==> config.mk <==
export PLATFORM = ihp-sg13g2
export DESIGN_NAME = pedestrian_request_unit
export DESIGN_NICKNAME = d
export VERILOG_FILES = /design/src/rtl/pedestrian_pkg.sv /design/src/rtl/pedestrian_request_unit_debouncer.sv /design/src/rtl/pedestrian_request_unit.sv
export SDC_FILE = /design/constraint.sdc
export NUM_CORES = 1
export LEC_CHECK = 0
export ABC_AREA = 0
export BUFFER_PORTS_ARGS = -buffer_cell sg13g2_buf_1
export CAP_MARGIN = 10
export CORE_MARGIN = 30
export CORE_UTILIZATION = 62
export DETAILED_ROUTE_END_ITERATION = 10
export PLACE_DENSITY = 0.95
export SLEW_MARGIN = 20
export SYNTH_ARGS = -nofsm -noshare
export SYNTH_HDL_FRONTEND = slang
export SYNTH_HIERARCHICAL = 1
export SYNTH_SLANG_ARGS = --single-unit
export TNS_END_PERCENT = 30
==> constraint.sdc <==
create_clock -name clk -period 2.1 [get_ports clk]
set_input_delay 0.525 -clock clk [delete_from_list [all_inputs] [get_ports clk]]
set_output_delay 0.525 -clock clk [all_outputs]
set_load 0.05 [all_outputs]
==> src/rtl/pedestrian_pkg.sv <==
// pedestrian_pkg: shared state encoding, default timing constants and widths for the pedestrian request unit.
package pedestrian_pkg;
    localparam logic [1:0] IDLE     = 2'b00;
    localparam logic [1:0] ARMED    = 2'b01;
    localparam logic [1:0] WALKING  = 2'b10;
    localparam logic [1:0] COOLDOWN = 2'b11;
    localparam int DEF_DEBOUNCE_CYCLES = 4;
    localparam int DEF_COOLDOWN_CYCLES = 8;
    localparam int DEF_WALK_COUNT      = 9;
    localparam int CD_W                = 4;
endpackage

==> src/rtl/pedestrian_request_unit_debouncer.sv <==
// button_debouncer: synchronizes the raw button, accepts it after DEBOUNCE_CYCLES stable highs, pulses press once per accepted edge.
module button_debouncer
    import pedestrian_pkg::*;
#(
    parameter int DEBOUNCE_CYCLES = DEF_DEBOUNCE_CYCLES
) (
    input  logic clk,
    input  logic reset,
    input  logic btn,
    output logic level,
    output logic press
);
    logic       sync0, sync1;
    logic [7:0] cnt, cnt_nxt;
    logic       hit;

    // count saturates at the threshold so a held button keeps level high without wrapping
    always_comb begin
        cnt_nxt = !sync1 ? 8'd0 : (cnt == 8'(DEBOUNCE_CYCLES)) ? cnt : cnt + 8'd1;
        hit     = cnt_nxt == 8'(DEBOUNCE_CYCLES);
    end

    always_ff @(posedge clk) begin
        if (reset) begin
            sync0 <= 1'b0;
            sync1 <= 1'b0;
            cnt   <= 8'd0;
            level <= 1'b0;
            press <= 1'b0;
        end else begin
            sync0 <= btn;
            sync1 <= sync0;
            cnt   <= cnt_nxt;
            level <= hit;
            press <= hit && !level;
        end
    end
endmodule

==> src/rtl/pedestrian_request_unit.sv <==
// pedestrian_request_unit: latches debounced crossing requests toward the controller and drives the kerb-side walk indicators.
module pedestrian_request_unit
    import pedestrian_pkg::*;
#(
    parameter int DEBOUNCE_CYCLES = DEF_DEBOUNCE_CYCLES,
    parameter int COOLDOWN_CYCLES = DEF_COOLDOWN_CYCLES,
    parameter int WALK_COUNT      = DEF_WALK_COUNT
) (
    input  logic            clk,
    input  logic            reset,
    input  logic            btn,
    input  logic            walk,
    input  logic            halt,
    output logic            x,
    output logic            wait_lamp,
    output logic [CD_W-1:0] countdown,
    output logic            beep,
    output logic            err
);
    logic [1:0]      state, state_nxt;
    logic [7:0]      cool, cool_nxt;
    logic            pend, pend_nxt;
    logic [CD_W-1:0] cd_nxt;
    logic            level, press, pressed;

    button_debouncer #(.DEBOUNCE_CYCLES(DEBOUNCE_CYCLES)) u_deb (
        .clk   (clk),
        .reset (reset),
        .btn   (btn),
        .level (level),
        .press (press)
    );

    assign pressed = press && level;

    // walk transitions take precedence over cooldown expiry, which takes precedence over a press
    always_comb begin
        state_nxt = state;
        cool_nxt  = cool;
        pend_nxt  = pend;
        cd_nxt    = countdown;
        case (state)
            IDLE: begin
                if (walk) begin
                    state_nxt = WALKING;
                    cd_nxt    = CD_W'(WALK_COUNT);
                end else if (pressed)
                    state_nxt = ARMED;
            end
            ARMED: begin
                if (walk) begin
                    state_nxt = WALKING;
                    cd_nxt    = CD_W'(WALK_COUNT);
                end
            end
            WALKING: begin
                if (walk)
                    cd_nxt = (countdown == '0) ? '0 : countdown - 1'b1;
                else begin
                    state_nxt = COOLDOWN;
                    cd_nxt    = '0;
                    cool_nxt  = 8'(COOLDOWN_CYCLES);
                end
                if (pressed)
                    pend_nxt = 1'b1;
            end
            default: begin
                if (walk) begin
                    state_nxt = WALKING;
                    cd_nxt    = CD_W'(WALK_COUNT);
                    pend_nxt  = 1'b0;
                end else begin
                    cool_nxt = cool - 8'd1;
                    if (cool <= 8'd1) begin
                        state_nxt = (pend || pressed) ? ARMED : IDLE;
                        pend_nxt  = 1'b0;
                    end else if (pressed)
                        pend_nxt = 1'b1;
                end
            end
        endcase
    end

    always_ff @(posedge clk) begin
        if (reset) begin
            state     <= IDLE;
            cool      <= 8'd0;
            pend      <= 1'b0;
            countdown <= '0;
            x         <= 1'b0;
            wait_lamp <= 1'b0;
            beep      <= 1'b0;
            err       <= 1'b0;
        end else begin
            state     <= state_nxt;
            cool      <= cool_nxt;
            pend      <= pend_nxt;
            countdown <= cd_nxt;
            x         <= state_nxt == ARMED;
            wait_lamp <= (state_nxt == ARMED) || (state_nxt == COOLDOWN && pend_nxt);
            beep      <= state_nxt == WALKING;
            err       <= err || (walk == halt);
        end
    end
endmodule

## Yosys cells after proc, flatten, opt, wreduce, memory -nomap -nowiden

Index checks and enable logic that the tools add are counted.

- Output and inout bits: 8
- Bits of input ports: 5
- Word-level logic and storage cells: 60
- Register bits: 31

- $lt $le $gt $ge: 1
- Reductions and logical operators: 12
- Equality and inequality tests: 8
- Muxes and demuxes: 21
- Bitwise logic cells: 2
- Add/subtract/negate cells: 3

Operators by type and width:

| operator | number |
|---|---|
| $mux W8 | 4 |
| $eq A8 B3 Y1 const B | 2 |
| $mux W4 | 4 |
| $pmux W8 S2 | 1 |
| $mux W2 | 6 |
| $add A8 B1 Y8 const B | 1 |
| $le A8 B1 Y1 const B | 1 |
| $sub A8 B1 Y8 const B | 1 |
| $eq A2 B2 Y1 const B | 3 |
| $pmux W2 S3 | 1 |
| $eq A2 B1 Y1 const B | 2 |
| $logic_not A4 Y1 | 1 |
| $mux W1 | 4 |
| $sub A4 B1 Y4 const B | 1 |
| $logic_and A1 B1 Y1 | 3 |
| $logic_or A1 B1 Y1 | 3 |
| $logic_not A2 Y1 | 1 |
| $not A1 Y1 | 2 |
| $pmux W1 S2 | 1 |
| $reduce_and A2 Y1 | 1 |
| $reduce_bool A2 Y1 | 1 |
| $reduce_or A2 Y1 | 1 |
| $eq A1 B1 Y1 | 1 |
| $logic_not A1 Y1 | 1 |

## Longest topological paths before layout

Gate-level depths: netlist of run 1.

- Depth in word-level cells: 9
- Gate-level depth with buffers: 5
- Gate-level depth less buffers: 4

## Cells and area by module

Netlist of run 1, hierarchy kept.

Modules (own cells, without submodules):

| module | seq. area each (sq um) | area each (sq um) | times used | cells each |
|---|---|---|---|---|
| pedestrian_request_unit | 930.8 | 1732.7 | 1 | 105 |
| button_debouncer | 587.9 | 1019.7 | 1 | 56 |

## Worst setup path before layout of run 1

OpenSTA, ideal clock, no wires.

- Path type: input-to-reg
- From: in walk
- To: reg cool[5]
- Data arrival time: 1.008 ns
- Stages on the path: 4
- Buffers on the path: 0
- Library setup time: 0.126 ns
- Path slack: 0.965 ns
- Data required time: 1.974 ns
- Cell sequence: nand3b_1 nor4_1 nand3b_1 a21oi_1

- Word-level cells in the longest chain between the ends: 2

RTL lines:

| element | RTL line | RTL |
|---|---|---|
| start, declared | pedestrian_request_unit.sv:12 | `input logic walk,` |
| $not A1 Y1 (no source line) | -- |  |
| $reduce_and A2 Y1 (no source line) | -- |  |
| end signal, assigned | pedestrian_request_unit.sv:96 | `cool <= cool_nxt;` |
| end, declared | pedestrian_request_unit.sv:21 | `logic [7:0] cool, cool_nxt;` |

Every way passes these cells.
A chain may end at the register's enable or synchronous reset.

## Worst setup path in the final report of run 1

- From: reg countdown[0]
- To: out countdown[0]

RTL lines:

| element | RTL line | RTL |
|---|---|---|
| start, declared | pedestrian_request_unit.sv:16 | `output logic [CD_W-1:0] countdown,` |
| start signal, assigned | pedestrian_request_unit.sv:98 | `countdown <= cd_nxt;` |

No word-level cell between the ends.

==> qor.yml, run 1 <==
drt-initial-drc-count: 48
rsz0062_at_grt: "false"
postCtsSetupBuffers: 0
clk_path_buf_depth: 2
drc: 0
fin_area_mm2: 0.003128
clock_latency_ps: 230
timing.fmax_mhz: 805.6
htreeDepth: 3
cp.arrival_ps: 720
status: "complete, no violations"
slew_headroom: 0.8837
rrSetupSlack_ps: 1010
path_class: "reg2out"
cp-start-kind: "flop"
setup_viol: 0
antenna_cells: 0
cts_hold_buffers: 0
yosysUniqueCellTypes: 30
worst-path-buf-inv: 1
core_area_mm2: 0.004257
routed_wl_um: 4286
p_per_area_mw_per_mm2: 357.5
end_kind: "output port"
antenna_found_initial: 0
critical-path-max-stage-delay_ps: 240
finalNonFillerCells: 213
critical_path.max_fanout: 6
whs_path_depth: 1
gp_congestion: 0.4576
pin_count: 13
fin_skew_ps: 8.266
synth_cells: 161
vias: 1303
reg2reg_depth: 4
maxCapViolCount: 0
worst_pin_slew_ps: 291.6
yosysWarnings: 4
tns_ps: 0
worst_hold_slack_ps: 265.7
placed_area_mm2: 0.003041
avgSynthCellArea_um2: 17.10
wl_per_cell_um: 20.12
holdCritPathClass: "reg2reg"
placedCellCount: 203
ys_ff_latch: 31
fill_cells: 180
grt_pass1_wl_um: 6933
synthTopCellsByArea: "dfrbpq_1 (55%), nor2_1 (5.5%), a21oi_1 (4.9%)"
timing.rr.start: "cool[2]"
taps: 0
clk_pin_slew_ps: 60
fin_nets: 219
area_growth_pct: 13.65
leakage_uw: 0.08531
grt_pass1_vias: 1233
die-area_mm2: 0.01604
fin_crit_ps: 1241
die_h_um: 126.6
antenna_left: 0
die_x_um: 126.6
min_period_over_period: 0.5911
grt_max_degree: 9
crit_path_cell_trace: "buf_1"
whs_endpoint: "u_deb/sync1"
grt-ovfl-total: 0
synthesis.area_mm2: 0.002752
cts_tree: "done"
reg2reg_to: "wait_lamp"
clock_sink_count: 31
synth_flop_cell: "dfrbpq_1"
drive_above_1_share: 0.06573
vias_per_cell: 6.117
hp-start: "u_deb/sync0"
initial_core_util: 0.6466
dpl.hpwl_um: 3265
cts_resized: 0
cts-root-buf: "buf_2"
crit_family: "flip-flops"
netlist.top_cell.by_area: "dfrbpq_1"
port_buffers: 12
finalMaxSlewViolations: 0
synth_seq_area_share: 0.5518
drt-pass1-iter-count: 4
track_usage: 0.03851
finalHoldViolCount: 0
num_rows: 17
cts_buffers: 9
netlist.area_leader.share: 0.5518
required_ps: 1570
fanout_violations: 0
ir_drop_mv: 2.942
cp_slowest_cell: "dfrbpq_1"
==> metrics by stage <==
step | util | worst slack, ps | power, uW
finish | 0.7349 | 858.8 | 1118
global route | 0.7349 | 807.9 | 1154
CTS | 0.7349 | 849.4 | 1122
detailed placement | 0.7144 | 696.1 | 914.9
global placement | 0.7144 | 776.4 | 911.6
floorplan | - | 965.3 | 898.5
==> routing by layer <==
layer	vias up	track usage	wire length (um)
Metal1	654	-	-
Metal5	-	0	7
Metal4	2	0.001445	207
Metal2	588	0.1011	2388
Metal3	59	0.05677	1684
==> where the power goes <==
part           switching [uW]  internal (uW)
clock                     127           85.1
sequential               11.3            817
combinational            52.6           25.6
==> flip-flops by register name, indices dropped and copies added, names as in the netlist <==
register / cells
pend: 1
u_deb/sync1: 1
u_deb/cnt: 8
countdown: 4
state: 2
x: 1
beep: 1
cool: 8
u_deb/level: 1
wait_lamp: 1
err: 1
u_deb/sync0: 1
u_deb/press: 1
==> cell type report <==
class,instances,area (um2),area share
Clock inverter,1,5.443,0.001740
Sequential cell,31,1519,0.4855
Timing Repair Buffer,17,123.4,0.03944
Inverter,10,54.43,0.01740
Multi-Input combinational cell,114,1119,0.3579
Clock buffer,9,81.65,0.02610
Tie cell,31,225.0,0.07193
==> worst max-delay path by stage <==
| stage | start | to | depth (start not counted) |
|---|---|---|---|
| after floorplan | walk | cool[5] | 4 |
| after global placement | walk | cool[5] | 5 |
| after detailed placement | reset | x | 7 |
| after CTS | countdown[0] | countdown[0] | 1 |
| after global routing | countdown[0] | countdown[0] | 1 |
| final | countdown[0] | countdown[0] | 1 |
==> cells by family (layout without fill, tap and decap cells) <==
logic type / count (synthesis) / count (layout) / synth area share
compound gates: 35 / 35 / 0.1219
xor+xnor: 6 / 6 / 0.03164
buf+inv: 14 / 37 / 0.03626
flops: 31 / 31 / 0.5518
mux: 2 / 2 / 0.01318
other cells: 2 / 31 / 0.005274
simple gates: 71 / 71 / 0.2400
==> synthesized netlist by cell type (all sizes together), types with 3 or more instances <==
cell,instances
dfrbpq,31
nor2,21
a21oi,15
o21ai,15
inv,10
nand3,7
nand2,6
nand4,6
nor2b,6
nor3,6
buf,4
or2,4
xor2,4
nand2b,3
nand3b,3
nor4,3
==> placed cells by master (no fill, tap or decap), drive strengths merged <==
| master | synthesis | layout |
|---|---|---|
| nand2b | 3 | 3 |
| tiehi | 2 | 31 |
| nor4 | 3 | 3 |
| a22oi | 2 | 2 |
| a21oi | 15 | 15 |
| and2 | 2 | 2 |
| and4 | 1 | 1 |
| or2 | 4 | 4 |
| xnor2 | 2 | 2 |
| a21o | 1 | 1 |
| nand4 | 6 | 6 |
| nand2 | 6 | 6 |
| nor2 | 21 | 21 |
| dfrbpq | 31 | 31 |
| and3 | 2 | 2 |
| mux2 | 2 | 2 |
| nor2b | 6 | 6 |
| inv | 10 | 11 |
| a221oi | 2 | 2 |
| nand3b | 3 | 3 |
| o21ai | 15 | 15 |
| or3 | 1 | 1 |
| xor2 | 4 | 4 |
| nand3 | 7 | 7 |
| nor3 | 6 | 6 |
| buf | 4 | 26 |
No activity file was read; power rests on OpenSTA's default activity.
==> inputs of run 2 (changes only) <==
--- a/config.mk
+++ b/config.mk
@@ -9,9 +9,9 @@
 export BUFFER_PORTS_ARGS = -buffer_cell sg13g2_buf_1
 export CAP_MARGIN = 10
 export CORE_MARGIN = 30
-export CORE_UTILIZATION = 62
+export CORE_UTILIZATION = 58
 export DETAILED_ROUTE_END_ITERATION = 10
-export PLACE_DENSITY = 0.95
+export PLACE_DENSITY = 0.92
 export SLEW_MARGIN = 20
 export SYNTH_ARGS = -nofsm -noshare
 export SYNTH_HDL_FRONTEND = slang
==> constraint.sdc (replaced) <==
create_clock -name clk -period 1.2 [get_ports clk]
set_input_delay 0.3 -clock clk [delete_from_list [all_inputs] [get_ports clk]]
set_output_delay 0.3 -clock clk [all_outputs]
set_load 0.05 [all_outputs]
==> run 2 against run 1 <==
Compared with the run above: routed wire length decreased by 9.1%; die area increased by 3.6%; hold slack worse by 49 ps; combinational power up 73%; clock skew shrank 2.8 ps; sequential power increased by 75%; critical path type is now reg2reg; largest cell class unchanged.
==> qor.yml, run 2 (same netlist as run 1, synthesis figures left out) <==
antenna_left: 0
timing.rr.start: "cool[2]"
drc: 0
reg2reg_to: "x"
finalHoldViolCount: 0
final_cell_mix: "dfrbpq_1 (31), tiehi (31), nor2_1 (21)"
port_buffers: 12
postCtsSetupBuffers: 0
pin_count: 13
fill_cells: 234
worst_slack_ps: 131.4
rsz0062_at_grt: "false"
fin_skew_ps: 5.418
power_frac_seq: 0.746
metal3_usage: 0.05669
critical_path.max_fanout: 5
num_rows: 18
whs_path_depth: 2
hp-start: "btn"
top_usage_layer: "Metal2"
leakage_uw: 0.1069
grt_pass1_wl_um: 6580
die-area_mm2: 0.01661
drive_above_1_share: 0.06512
setup_viol: 0
cts_buffers: 9
cts-root-buf: "buf_2"
rrSetupSlack_ps: 130
grt_use_metal4: 0
end_kind: "flop"
cp.arrival_ps: 1170
total_power_uw: 1943
worst_pin_slew_ps: 259.0
vias_per_cell: 5.460
htreeDepth: 3
antenna_found_initial: 0
drt-pass1-iter-count: 4
combPwrFrac: 0.069
fin_nets: 221
min_period_over_period: 0.8905
dpl.hpwl_um: 3026
switching_share: 0.1636
clkPwrFrac: 0.185
gp_congestion: 0.4837
vias: 1174
power.internal_uw: 1625
required_ps: 1300
ir_drop_mv: 3.763
grt_max_degree: 9
holdCritPathClass: "in2reg"
fanout_violations: 0
clock_sink_count: 31
die_h_um: 128.9
cts_hold_buffers: 0
whs_endpoint: "u_deb/sync0"
cp-start-kind: "flop"
grt_pass1_vias: 1205
core_area_mm2: 0.004670
drt-initial-drc-count: 60
netSwitchingPower_uw: 317.8
grt-ovfl-total: 0
antenna_cells: 0
metal2_usage: 0.08810
die_x_um: 128.9
status: "complete, no violations"
cts_tree: "done"
reg.largest.list: "cool (8), u_deb/cnt (8), countdown (4)"
initial_core_util: 0.5894
area_growth_pct: 14.17
fin_crit_ps: 1069
maxCapViolCount: 0
routed_wl_um: 3894
reg2reg_depth: 4
slew_headroom: 0.8967
post-place-ws_ps: 122.1
tns_ps: 0
cts_resized: 0
wl_per_cell_um: 18.11
clock_latency_ps: 230
taps: 0
timing.fmax_mhz: 935.8
clk_path_buf_depth: 2
clk_pin_slew_ps: 50
path_class: "reg2reg"
track_usage: 0.03530
p_per_area_mw_per_mm2: 618.2
finalMaxSlewViolations: 0
-- run 2: changes by cell type in the layout (fill, tap and decap cells not counted), sizes merged --
cell / delta
buf: +2
-- run 2: layout make-up --
type                       count  area [um2]  share of cell area
clock buffer                   9       81.65             0.02598
clock inverter                 1       5.443            0.001732
inverter                      10       54.43             0.01732
multi-input combinational    114        1119              0.3562
sequential                    31        1519              0.4833
tie                           31       225.0             0.07159
timing repair buffer          19       137.9             0.04388
-- run 2: metal layers --
layer   part of all wire  wire [um]
Metal2              0.57       2201
Metal3              0.42       1619
Metal4             0.019         73
Metal5                 0          0
-- run 2: critical path, cell delays in order, from the launching register on --
cell and delay (ps):
dfrbpq_1 230, nor4_2 250, nand3_1 190, o21ai_1 200, a21oi_1 70
-- run 2: worst max-delay path by stage --
stage | startpoint | end | cells after the start | slack (ps)
floorplan | walk | cool[5] | 4 | 290
global placement | walk | countdown[2] | 6 | 150
detailed placement | walk | cool[5] | 5 | 120
CTS | cool[2] | x | 4 | 140
global route | cool[2] | x | 4 | 40
finish | cool[2] | x | 4 | 130
-- run 2: metrics by stage --
step	cell area (um2)	utilization	hold slack (ps)	instances
global route	3143	0.6729	186.1	215
floorplan	2963	-	243.2	190
detailed placement	3055	0.6542	254.0	205
finish	3143	0.6729	216.9	215
CTS	3143	0.6729	203.0	215
global placement	3055	0.6542	248.0	205
-- run 2: power by group through the flow --
stage	registers [uW]	logic [uW]	clock network, uW
final	1450	135	359
after global placement	1470	131	0
after detailed placement	1470	133	0
after global routing	1450	150	411
after floorplan	1490	87.1	0
after CTS	1450	134	377
